<file path="src/rtl/fft_sequencer_if.sv">
// Handshake and addressing bundle between the FFT sequencer and its register file,
// butterfly datapath and the load/unload streams.
interface fft_sequencer_if #(
  parameter int LOG2N = 6
);
  logic             start;
  logic             busy;
  logic             done;
  logic             in_valid;
  logic             in_ready;
  logic             load_we;
  logic [LOG2N-1:0] load_addr;
  logic             bf_valid;
  logic [LOG2N-1:0] bf_idx_a;
  logic [LOG2N-1:0] bf_idx_b;
  logic [LOG2N-2:0] bf_tw;
  logic             wb_valid;
  logic [LOG2N-1:0] wb_idx_a;
  logic [LOG2N-1:0] wb_idx_b;
  logic             out_valid;
  logic             out_ready;
  logic [LOG2N-1:0] rd_addr;

  modport master (
    input  start, in_valid, out_ready,
    output busy, done, in_ready, load_we, load_addr,
           bf_valid, bf_idx_a, bf_idx_b, bf_tw,
           wb_valid, wb_idx_a, wb_idx_b,
           out_valid, rd_addr
  );

  modport slave (
    output start, in_valid, out_ready,
    input  busy, done, in_ready, load_we, load_addr,
           bf_valid, bf_idx_a, bf_idx_b, bf_tw,
           wb_valid, wb_idx_a, wb_idx_b,
           out_valid, rd_addr
  );
endinterface

</file>
<file path="src/rtl/fft_sequencer.sv">
// Sequencer for an in-place radix-2 DIT FFT: bit-reversed load, stage-by-stage
// butterfly issue with writeback tracking, and natural-order unload.
module fft_sequencer #(
  parameter int N      = 64,
  parameter int LOG2N  = 6,
  parameter int BF_LAT = 2
) (
  input  logic          clk,
  input  logic          rst,
  fft_sequencer_if.master bus
);

  localparam int KW = LOG2N - 1;
  localparam int SW = $clog2(LOG2N);
  localparam int GW = $clog2(BF_LAT + 1);

  localparam logic [LOG2N-1:0] LAST_N = LOG2N'(N - 1);
  localparam logic [KW-1:0]    LAST_K = KW'(N / 2 - 1);
  localparam logic [SW-1:0]    LAST_S = SW'(LOG2N - 1);
  localparam logic [GW-1:0]    LAST_G = GW'(BF_LAT - 1);

  typedef enum logic [2:0] {
    S_IDLE,
    S_LOAD,
    S_ISSUE,
    S_GAP,
    S_UNLOAD,
    S_DONE
  } state_t;

  state_t           state_q, state_d;
  logic [LOG2N-1:0] cnt_q, cnt_d;
  logic [SW-1:0]    s_q, s_d;
  logic [KW-1:0]    k_q, k_d;
  logic [GW-1:0]    gap_q, gap_d;
  logic [LOG2N-1:0] rd_q, rd_d;

  logic             wb_vld_q [BF_LAT];
  logic             wb_vld_d [BF_LAT];
  logic [LOG2N-1:0] wb_a_q   [BF_LAT];
  logic [LOG2N-1:0] wb_a_d   [BF_LAT];
  logic [LOG2N-1:0] wb_b_q   [BF_LAT];
  logic [LOG2N-1:0] wb_b_d   [BF_LAT];

  logic             issue;
  logic [KW-1:0]    mask_k;
  logic [KW-1:0]    pos_k;
  logic [KW-1:0]    hi_k;
  logic [LOG2N-1:0] half;
  logic [LOG2N-1:0] idx_a;
  logic [LOG2N-1:0] idx_b;
  logic [SW-1:0]    tw_sh;
  logic [KW-1:0]    tw;

  function automatic logic [LOG2N-1:0] bitrev(input logic [LOG2N-1:0] v);
    logic [LOG2N-1:0] r;
    for (int i = 0; i < LOG2N; i++) begin
      r[i] = v[LOG2N-1-i];
    end
    return r;
  endfunction

  // Next-state and counter updates
  always_comb begin
    state_d = state_q;
    cnt_d   = cnt_q;
    s_d     = s_q;
    k_d     = k_q;
    gap_d   = gap_q;
    rd_d    = rd_q;
    unique case (state_q)
      S_IDLE: begin
        if (bus.start) begin
          state_d = S_LOAD;
          cnt_d   = '0;
        end
      end
      S_LOAD: begin
        if (bus.in_valid) begin
          cnt_d = cnt_q + 1'b1;
          if (cnt_q == LAST_N) begin
            state_d = S_ISSUE;
            cnt_d   = '0;
            s_d     = '0;
            k_d     = '0;
          end
        end
      end
      S_ISSUE: begin
        k_d = k_q + 1'b1;
        if (k_q == LAST_K) begin
          state_d = S_GAP;
          k_d     = '0;
          gap_d   = '0;
        end
      end
      S_GAP: begin
        gap_d = gap_q + 1'b1;
        if (gap_q == LAST_G) begin
          gap_d = '0;
          if (s_q == LAST_S) begin
            state_d = S_UNLOAD;
            s_d     = '0;
            rd_d    = '0;
          end else begin
            state_d = S_ISSUE;
            s_d     = s_q + 1'b1;
          end
        end
      end
      S_UNLOAD: begin
        if (bus.out_ready) begin
          rd_d = rd_q + 1'b1;
          if (rd_q == LAST_N) begin
            state_d = S_DONE;
            rd_d    = '0;
          end
        end
      end
      S_DONE: begin
        state_d = S_IDLE;
      end
      default: begin
        state_d = S_IDLE;
      end
    endcase
  end

  // Butterfly index generation: idx_a is k with a zero inserted at bit s
  always_comb begin
    issue  = (state_q == S_ISSUE);
    mask_k = ~({KW{1'b1}} << s_q);
    pos_k  = k_q & mask_k;
    hi_k   = k_q & ~mask_k;
    half   = LOG2N'(1) << s_q;
    idx_a  = {hi_k, 1'b0} | {1'b0, pos_k};
    idx_b  = idx_a | half;
    tw_sh  = SW'(LOG2N - 1) - s_q;
    tw     = pos_k << tw_sh;
  end

  // Writeback delay line, never stalled
  always_comb begin
    wb_vld_d[0] = issue;
    wb_a_d[0]   = issue ? idx_a : '0;
    wb_b_d[0]   = issue ? idx_b : '0;
    for (int i = 1; i < BF_LAT; i++) begin
      wb_vld_d[i] = wb_vld_q[i-1];
      wb_a_d[i]   = wb_a_q[i-1];
      wb_b_d[i]   = wb_b_q[i-1];
    end
  end

  always_ff @(negedge clk or negedge rst) begin
    if (!rst) begin
      state_q <= S_IDLE;
      cnt_q   <= '0;
      s_q     <= '0;
      k_q     <= '0;
      gap_q   <= '0;
      rd_q    <= '0;
      for (int i = 0; i < BF_LAT; i++) begin
        wb_vld_q[i] <= 1'b0;
        wb_a_q[i]   <= '0;
        wb_b_q[i]   <= '0;
      end
    end else begin
      state_q <= state_d;
      cnt_q   <= cnt_d;
      s_q     <= s_d;
      k_q     <= k_d;
      gap_q   <= gap_d;
      rd_q    <= rd_d;
      for (int i = 0; i < BF_LAT; i++) begin
        wb_vld_q[i] <= wb_vld_d[i];
        wb_a_q[i]   <= wb_a_d[i];
        wb_b_q[i]   <= wb_b_d[i];
      end
    end
  end

  // Output decode: handshakes depend only on registered state
  always_comb begin
    bus.busy      = (state_q != S_IDLE);
    bus.done      = (state_q == S_DONE);
    bus.in_ready  = (state_q == S_LOAD);
    bus.load_we   = bus.in_valid & (state_q == S_LOAD);
    bus.load_addr = bitrev(cnt_q);
    bus.bf_valid  = issue;
    bus.bf_idx_a  = issue ? idx_a : '0;
    bus.bf_idx_b  = issue ? idx_b : '0;
    bus.bf_tw     = issue ? tw : '0;
    bus.wb_valid  = wb_vld_q[BF_LAT-1];
    bus.wb_idx_a  = wb_a_q[BF_LAT-1];
    bus.wb_idx_b  = wb_b_q[BF_LAT-1];
    bus.out_valid = (state_q == S_UNLOAD);
    bus.rd_addr   = rd_q;
  end

endmodule
</file>
<file path="src/flat_wrapper.sv">
// flat-port wrapper written by rule: the top's interface ports become plain ports
module fft_sequencer_flat 
#(
  parameter int N      = 64,
  parameter int LOG2N  = 6,
  parameter int BF_LAT = 2
)
  (clk, rst, bus_start, bus_in_valid, bus_out_ready, bus_busy, bus_done, bus_in_ready, bus_load_we, bus_load_addr, bus_bf_valid, bus_bf_idx_a, bus_bf_idx_b, bus_bf_tw, bus_wb_valid, bus_wb_idx_a, bus_wb_idx_b, bus_out_valid, bus_rd_addr);
  fft_sequencer_if #(.LOG2N(LOG2N)) bus_i ();
  input  logic clk;
  input  logic rst;
  input wire logic [$bits(bus_i.start)-1:0] bus_start;
  input wire logic [$bits(bus_i.in_valid)-1:0] bus_in_valid;
  input wire logic [$bits(bus_i.out_ready)-1:0] bus_out_ready;
  output wire logic [$bits(bus_i.busy)-1:0] bus_busy;
  output wire logic [$bits(bus_i.done)-1:0] bus_done;
  output wire logic [$bits(bus_i.in_ready)-1:0] bus_in_ready;
  output wire logic [$bits(bus_i.load_we)-1:0] bus_load_we;
  output wire logic [$bits(bus_i.load_addr)-1:0] bus_load_addr;
  output wire logic [$bits(bus_i.bf_valid)-1:0] bus_bf_valid;
  output wire logic [$bits(bus_i.bf_idx_a)-1:0] bus_bf_idx_a;
  output wire logic [$bits(bus_i.bf_idx_b)-1:0] bus_bf_idx_b;
  output wire logic [$bits(bus_i.bf_tw)-1:0] bus_bf_tw;
  output wire logic [$bits(bus_i.wb_valid)-1:0] bus_wb_valid;
  output wire logic [$bits(bus_i.wb_idx_a)-1:0] bus_wb_idx_a;
  output wire logic [$bits(bus_i.wb_idx_b)-1:0] bus_wb_idx_b;
  output wire logic [$bits(bus_i.out_valid)-1:0] bus_out_valid;
  output wire logic [$bits(bus_i.rd_addr)-1:0] bus_rd_addr;
  assign bus_i.start = bus_start;
  assign bus_i.in_valid = bus_in_valid;
  assign bus_i.out_ready = bus_out_ready;
  assign bus_busy = bus_i.busy;
  assign bus_done = bus_i.done;
  assign bus_in_ready = bus_i.in_ready;
  assign bus_load_we = bus_i.load_we;
  assign bus_load_addr = bus_i.load_addr;
  assign bus_bf_valid = bus_i.bf_valid;
  assign bus_bf_idx_a = bus_i.bf_idx_a;
  assign bus_bf_idx_b = bus_i.bf_idx_b;
  assign bus_bf_tw = bus_i.bf_tw;
  assign bus_wb_valid = bus_i.wb_valid;
  assign bus_wb_idx_a = bus_i.wb_idx_a;
  assign bus_wb_idx_b = bus_i.wb_idx_b;
  assign bus_out_valid = bus_i.out_valid;
  assign bus_rd_addr = bus_i.rd_addr;
  fft_sequencer #(.N(N), .LOG2N(LOG2N), .BF_LAT(BF_LAT)) u_core (.clk(clk), .rst(rst), .bus(bus_i));
endmodule
</file>
<file path="config.mk">
export PLATFORM = ihp-sg13g2
export DESIGN_NAME = fft_sequencer_flat
export DESIGN_NICKNAME = d
export VERILOG_FILES = /design/src/rtl/fft_sequencer_if.sv /design/src/rtl/fft_sequencer.sv /design/src/flat_wrapper.sv
export SDC_FILE = /design/constraint.sdc
export NUM_CORES = 1
export LEC_CHECK = 0
export BUFFER_PORTS_ARGS = -buffer_cell sg13g2_buf_1
export CORE_UTILIZATION = 50
export DETAILED_ROUTE_END_ITERATION = 8
export PLACE_DENSITY = 0.87
export SYNTH_ARGS = -nofsm -noshare
export SYNTH_HDL_FRONTEND = slang
export SYNTH_SLANG_ARGS = --single-unit
</file>
<file path="constraint.sdc">
create_clock -name clk -period 1.35 [get_ports clk]
set_input_delay 0.27 -clock clk [delete_from_list [all_inputs] [get_ports clk]]
set_output_delay 0.27 -clock clk [all_outputs]
set_load 0.02 [all_outputs]
</file>
* Word-level counts from Yosys, hierarchy flattened
Index checks and enable logic that the tools add are counted.
** Word-level totals
- Register bits :: 51
- Latch bits :: 0
- Memory bits (writable) :: 0
- ROM bits :: 0
- Input bits :: 5
- Word-level logic and storage cells :: 92
- Memories :: 0
** Cells by class
- Add/subtract/negate cells :: 6
- Multipliers :: 0
- Divide/modulo/power cells :: 0
- Magnitude comparators :: 0
- Equality and inequality tests :: 18
- Shift-type cells :: 3
- Multiplexer cells :: 33
- Bitwise gates (word level) :: 7
- Reductions and logical operators :: 13
** Operators with widths (count)
- 6-bit 2-to-1 mux :: 9
- 3-bit 2-to-1 mux :: 12
- 6-bit one-hot mux with 2 select lines :: 2
- 5-bit 2-to-1 mux :: 4
- 3-bit one-hot mux with 5 select lines :: 1
- 6-bit by 1-bit adder with 6-bit output, second input constant :: 2
- 6-bit == test, second input constant :: 2
- 5-bit AND :: 2
- 5-bit inverter :: 2
- 5-bit one-hot mux with 2 select lines :: 1
- 2-bit nonzero test :: 5
- 3-bit == test, second input constant :: 3
- 2-bit by 1-bit inequality test with 1-bit output, second input constant :: 4
- 2-bit inequality test, second input constant :: 4
- 4-bit AND reduction :: 2
- 7-bit AND reduction :: 1
- 3-bit by 2-bit == test with 1-bit output, second input constant :: 2
- 6-bit by 5-bit OR with 6-bit output :: 1
- 6-bit OR :: 1
- 3-bit one-hot mux with 2 select lines :: 1
- 3-bit AND reduction :: 2
- 1-bit by 3-bit << shifter with 6-bit output, first input constant :: 1
- 5-bit by 1-bit adder with 5-bit output, second input constant :: 1
- 5-bit == test, second input constant :: 1
- other kinds (13) :: 14

* Longest topological paths before layout
Gate-level depths: netlist of run 1.
- Word-level depth :: 7
- Depth in mapped cells :: 9
- Gate-level depth less buffers :: 6

==> run summary, run 1 <==
status: finished with violations
failing checks: negative setup slack
pins over their slew limit: 0
Syn Area/Cell: 16.9 um2
TAP cells: 0
drt total wl: 11.5 mm
first-pass GRT wire length: 16.1 mm
most used cell, CP: buf_8
HP Class: register to register
Routed Antenna Nets: 0
Leak: 176 nW
CTS tree: done
Vias: 2709
vias per inst: 5.83
setup ws final: -0.720 ns
clock-pin slew on the worst setup and hold paths: 0.04 ns
initial antenna violation count: 0
row count: 24
I/O Pins: 53
Max VDD drop: 23000 uV
Slew @ Worst Pin: 0.160 ns
top cells by count, synth: 51 x dfrbpq_1, 27 x o21ai_1, 22 x a21oi_1, 21 x nand2_1, 19 x nor2_1
WL/cell: 24.7 um
number of fillers in the final layout: 280
Residual DRC: 0
Iter 0 DRT Violations: 173
Final Hold Vio Count: 0
Synth Register Bits: 51
DP Area: 0.00543 mm2
register area share after synthesis: 55.4%
Clock Skews: 0.0216 ns
CTS Root Cell: buf_4
Inst Count DP: 371
pwr/cell area: 1010 mW/mm2
clock latency on the worst-skew pair: 0.24 ns
clk sinks: 51
Clock Path Buffers: 2
CP endpoint kind: primary output
largest net degree at the start of global routing: 9
Nets: 467
Slowest cell on crit path: or2_2
die area: 0.0169 mm2
Syn. warnings: 1
slew margin rel.: 93.6%
Inserted Clock Buffers: 9
remaining global-route overflow: 0
Antenna diodes: 0
IO Port Bufs: 52
share of cells above drive strength 1: 33.8%
Area contributors post-synth: dfrbpq_1 55%, o21ai_1 5.4%, a21oi_1 4.4%
number of max-cap violations: 0
top_reg_cell synth: dfrbpq_1
# hold bufs at CTS: 0
Hold WS: 0.187 ns
RSZ-0062 raised after global routing: yes
GRT Total Usage: 8.20%
DP Worst Slack: -0.506 ns
number of global-route vias before repair: 2482
dpl hpwl: 6.82 mm
gpl congestion: 0.497
CP Cell Sequence: nand2b_1 > or2_2 > buf_8 > a21o_1 > buf_1 > inv_2 > buf_8
cells after synthesis: 266
Die W: 130 um
Arrival @ worst endpoint: 1.80 ns
Critical Path Fanout Max: 5
cell taking the most area after synthesis: dfrbpq_1
Synth cell types: 29
H-tree depth: 3
Area Overhead vs Synth: 57.7%
post-synthesis instance area: 0.00451 mm2
max-fanout violation count: 0
CP Class: register to primary output
iteration count of the initial detailed-routing pass: 4
Initial Util: 52.5%
synthesized net count: 271
top-count cell post-synth: dfrbpq_1
final setup fails: 65
post-synth top area share: 55.4%
Core Region: 0.00858 mm2
worst endpoint required time: 1.08 ns
slowest stage delay, CP: 0.22 ns
Layout Cell Area excl Fill: 0.00711 mm2
Finished Layout Cells: 465
Critical Path Start Type: register
Die Y: 130 um
[final timing paths]
check | to | depth (start not counted) | slack (ns) | startpoint
max in group asynchronous | u_core.gap_q[0] | 4 | 0.06 | rst
min | u_core.bus.wb_idx_a[4] | 0 | 0.19 | u_core.wb_a_d[4]
max | bus_bf_idx_a[4] | 7 | -0.72 | u_core.state_q[1]
min in group asynchronous | u_core.k_q[1] | 2 | 1.04 | rst
min reg2reg | u_core.bus.wb_idx_a[4] | 0 | 0.19 | u_core.wb_a_d[4]
max reg2reg | u_core.bus.rd_addr[3] | 10 | -0.04 | u_core.state_q[1]
[per-layer routing]
| layer | vias up | wire length (um) | global-route usage, % |
|---|---|---|---|
| Metal1 | 1331 | - | - |
| Metal5 | - | 36 | 0 |
| Metal4 | 4 | 779 | 0.193 |
| Metal3 | 154 | 4120 | 11.3 |
| Metal2 | 1220 | 6570 | 22.8 |
[area by class of cell]
type | instances | area (um2) | share of cell area (%)
clock buffers | 9 | 131 | 1.84
clock inverters | 56 | 305 | 4.29
inverters | 14 | 109 | 1.53
multi-input cells | 175 | 1800 | 25.4
flip-flops and latches | 51 | 2550 | 35.9
repair buffers | 160 | 2210 | 31.1
[placed cells by master (no fill, tap or decap)]
cell,n
buf_1,77
inv_1,64
buf_8,52
dfrbpq_2,28
o21ai_1,27
buf_2,27
dfrbpq_1,23
a21oi_1,18
nand2_1,17
nor2_1,14
nand2b_1,12
a21o_1,9
buf_4,9
nand3_1,7
a21oi_2,6
nor3_1,6
mux2_1,6
a22oi_1,6
and2_1,5
nor2_2,5
nor2b_1,5
nor3_2,4
and4_1,4
nor2b_2,4
nand2_2,4
inv_2,4
buf_16,4
nand4_1,3
or2_1,3
and2_2,3
inv_8,2
nand2b_2,2
nor4_2,2
a221oi_1,1
or2_2,1
nand3b_1,1
[sequential cells by signal, indices dropped and copies added, names as in the netlist]
name	cells
u_core.s_q	3
u_core.bus.wb_idx_b	6
u_core.wb_a_d	6
u_core.bus.rd_addr	6
u_core.bus.wb_idx_a	6
u_core.wb_vld_d	1
u_core.bus.wb_valid	1
u_core.gap_q	2
u_core.cnt_q	6
u_core.k_q	5
u_core.wb_b_d	6
u_core.state_q	3
[metrics by stage]
step | util (%) | power, mW | TNS, ns
floorplan | - | 4.55 | -11.52
detailed placement | 63.3 | 5.14 | -21.17
global route | 82.8 | 7.60 | -21.36
finish | 82.8 | 7.18 | -18.05
CTS | 77.3 | 6.49 | -16.98
global placement | 63.2 | 5.04 | -17.51
[repair_timing]
item	in CTS	in global routing
setup buffers	17	23
setup endpoints to repair	78	65
pin swaps	13	8
gates resized for setup	126	52
[logic make-up (layout without fill, tap and decap cells)]
| family | count (synthesis) | after routing | synth area share (%) |
|---|---|---|---|
| flip-flops | 51 | 51 | 55.4 |
| AND/OR/NAND/NOR | 102 | 102 | 20.1 |
| AO/OA/AOI/OAI | 67 | 67 | 14.8 |
| buffers and inverters | 40 | 239 | 7.21 |
| multiplexers | 6 | 6 | 2.42 |
[worst max-delay path, delay by kind of cell, from the launching register on]
family / cells / cell delay, ns
compound gates: 1 / 0.11
buf+inv: 4 / 0.30
flops: 1 / 0.19
simple gates: 2 / 0.29
[where the power goes]
part           internal [mW]  switching [mW]
clock network          0.376           0.576
logic                   1.71            1.54
registers               2.76           0.221
total                   4.84            2.34
(Power assumes the default switching activity.)
==> run 2: changes to the inputs <==
- ABC_AREA: unset -> 1
- GPL_TIMING_DRIVEN: unset -> 0
- RECOVER_POWER: unset -> 100
==> run summary, run 2 <==
drt total wl: 15.7 mm
slowest stage delay, CP: 0.21 ns
Nets: 483
Die W: 128 um
Core Region: 0.00840 mm2
Area Overhead vs Synth: 70.2%
pwr/cell area: 1030 mW/mm2
# hold bufs at CTS: 0
Register Area: 0.00255 mm2
Area contributors post-synth: dfrbpq_1 58%, nand2_1 7.0%, a21oi_1 5.9%
Clock Skews: 0.0335 ns
clock-pin slew on the worst setup and hold paths: 0.04 ns
Slew @ Worst Pin: 0.287 ns
initial antenna violation count: 0
failing checks: negative setup slack
total power: 7.57 mW
Clock Path Buffers: 2
Final Hold Vio Count: 0
most frequent cells in the layout: 75 x inv_1, 70 x buf_1, 55 x buf_8, 30 x buf_2, 29 x dfrbpq_2
CTS tree: done
clk sinks: 51
Antenna diodes: 0
number of max-cap violations: 0
Syn Area/Cell: 16.0 um2
pins over their slew limit: 0
vias per inst: 6.58
WL/cell: 32.6 um
row count: 24
post-synthesis instance area: 0.00433 mm2
setup ws final: -0.789 ns
Iter 0 DRT Violations: 382
TAP cells: 0
CP Class: register to primary output
Synth Register Bits: 51
Final Core Density: 87.7%
Residual DRC: 0
I/O Pins: 53
status: finished with violations
cells after synthesis: 270
remaining global-route overflow: 0
GRT Total Usage: 11.6%
Max VDD drop: 18100 uV
Critical Path Start Type: register
synthesized net count: 275
iteration count of the initial detailed-routing pass: 5
number of fillers in the final layout: 221
gpl congestion: 0.481
Critical Path Fanout Max: 3
worst endpoint required time: 1.08 ns
cell taking the most area after synthesis: dfrbpq_1
commonest non-fill, non-tap cell in the layout: inv_1
multi-input logic area: 0.00179 mm2
post-synth top area share: 57.7%
Syn. warnings: 1
Slowest cell on crit path: dfrbpq_2
H-tree depth: 3
RSZ-0062 raised after global routing: yes
Synth cell types: 24
top-count cell post-synth: dfrbpq_1
first-pass GRT wire length: 20.5 mm
Die Y: 128 um
final setup fails: 69
CTS Root Cell: buf_4
IO Port Bufs: 52
top_reg_cell synth: dfrbpq_1
Initial Util: 51.6%
Vias: 3163
Arrival @ worst endpoint: 1.87 ns
Leak: 158 nW
die area: 0.0164 mm2
HP Class: register to register
register area share after synthesis: 57.7%
Routed Antenna Nets: 0
number of global-route vias before repair: 2839
largest net degree at the start of global routing: 9
slew margin rel.: 88.6%
CP Cell Sequence: buf_8 > buf_16 > nor2_2 > nor3_2 > o21ai_1 > o21ai_1 > a21oi_2 > nor2_2 > buf_8
Inserted Clock Buffers: 9
CP endpoint kind: primary output
DP Worst Slack: -0.802 ns
share of cells above drive strength 1: 46.4%
clock latency on the worst-skew pair: 0.26 ns
max-fanout violation count: 0
top cells by count, synth: 51 x dfrbpq_1, 42 x nand2_1, 30 x inv_1, 28 x a21oi_1, 26 x nor2_1
dpl hpwl: 6.05 mm
[run 2: area by class of cell]
type,count,area share [%]
Sequential cell,51,34.6
Clock buffer,9,1.77
Inverter,32,3.13
Multi-Input combinational cell,169,24.3
Buffer,4,1.18
Clock inverter,56,4.13
Timing Repair Buffer,160,30.9
[run 2: metrics by stage]
step           setup TNS [ns]  hold slack, ns  instance area, um2  std cells
2_1_floorplan           -8.25           0.184                4450        270
3_3_place_gp           -67.40           0.184                4830        322
3_5_place_dp           -31.10           0.184                4940        337
4_1_cts                -19.25           0.187                6920        480
5_1_grt                -22.69           0.186                7370        481
6_report               -19.81           0.189                7370        481
[run 2: logic make-up (layout without fill, tap and decap cells)]
group	Yosys count	in the layout	share of synthesized area, %
AOI/OAI and AO/OA	49	49	10.9
buffers and inverters	50	261	8.00
and+or+nand+nor	120	120	23.5
DFF	51	51	57.7
[run 2: final timing paths]
| path | start | to | slack (ns) | cells past startpoint |
|---|---|---|---|---|
| hold / removal | u_core.wb_b_d[4] | u_core.bus.wb_idx_b[4] | 0.19 | 0 |
| setup / recovery | u_core.s_q[1] | bus_bf_tw[4] | -0.79 | 9 |
| hold reg to reg | u_core.wb_b_d[4] | u_core.bus.wb_idx_b[4] | 0.19 | 0 |
| max in group asynchronous | rst | u_core.cnt_q[1] | 0.02 | 3 |
| min in group asynchronous | rst | u_core.k_q[0] | 1.07 | 2 |
| setup reg to reg | u_core.state_q[2] | u_core.state_q[2] | -0.05 | 14 |
[run 2: layer usage]
metal | vias up | routed length (um) | global-route usage, %
Metal1 | 1340 | - | -
Metal2 | 1501 | 7790 | 31.2
Metal3 | 316 | 5500 | 14.5
Metal4 | 6 | 2350 | 3.13
Metal5 | - | 28 | 0
[run 2: repair_timing]
action                                  4_1_cts  5_1_grt
resized for setup                           176       82
endpoints found under the setup margin       94      104
pin swaps                                    36       38
setup buffers                               114       29
[run 2: worst max-delay path, delay by kind of cell (launching register included)]
| family | cells | cell delay, ns |
|---|---|---|
| buffers and inverters | 3 | 0.24 |
| and+or+nand+nor | 3 | 0.21 |
| DFF | 1 | 0.21 |
| AOI/OAI and AO/OA | 3 | 0.29 |
[run 2: report_power, final]
group          internal [mW]  switching (mW)
sequential              2.71           0.271
clock                  0.379           0.702
combinational           1.70            1.80
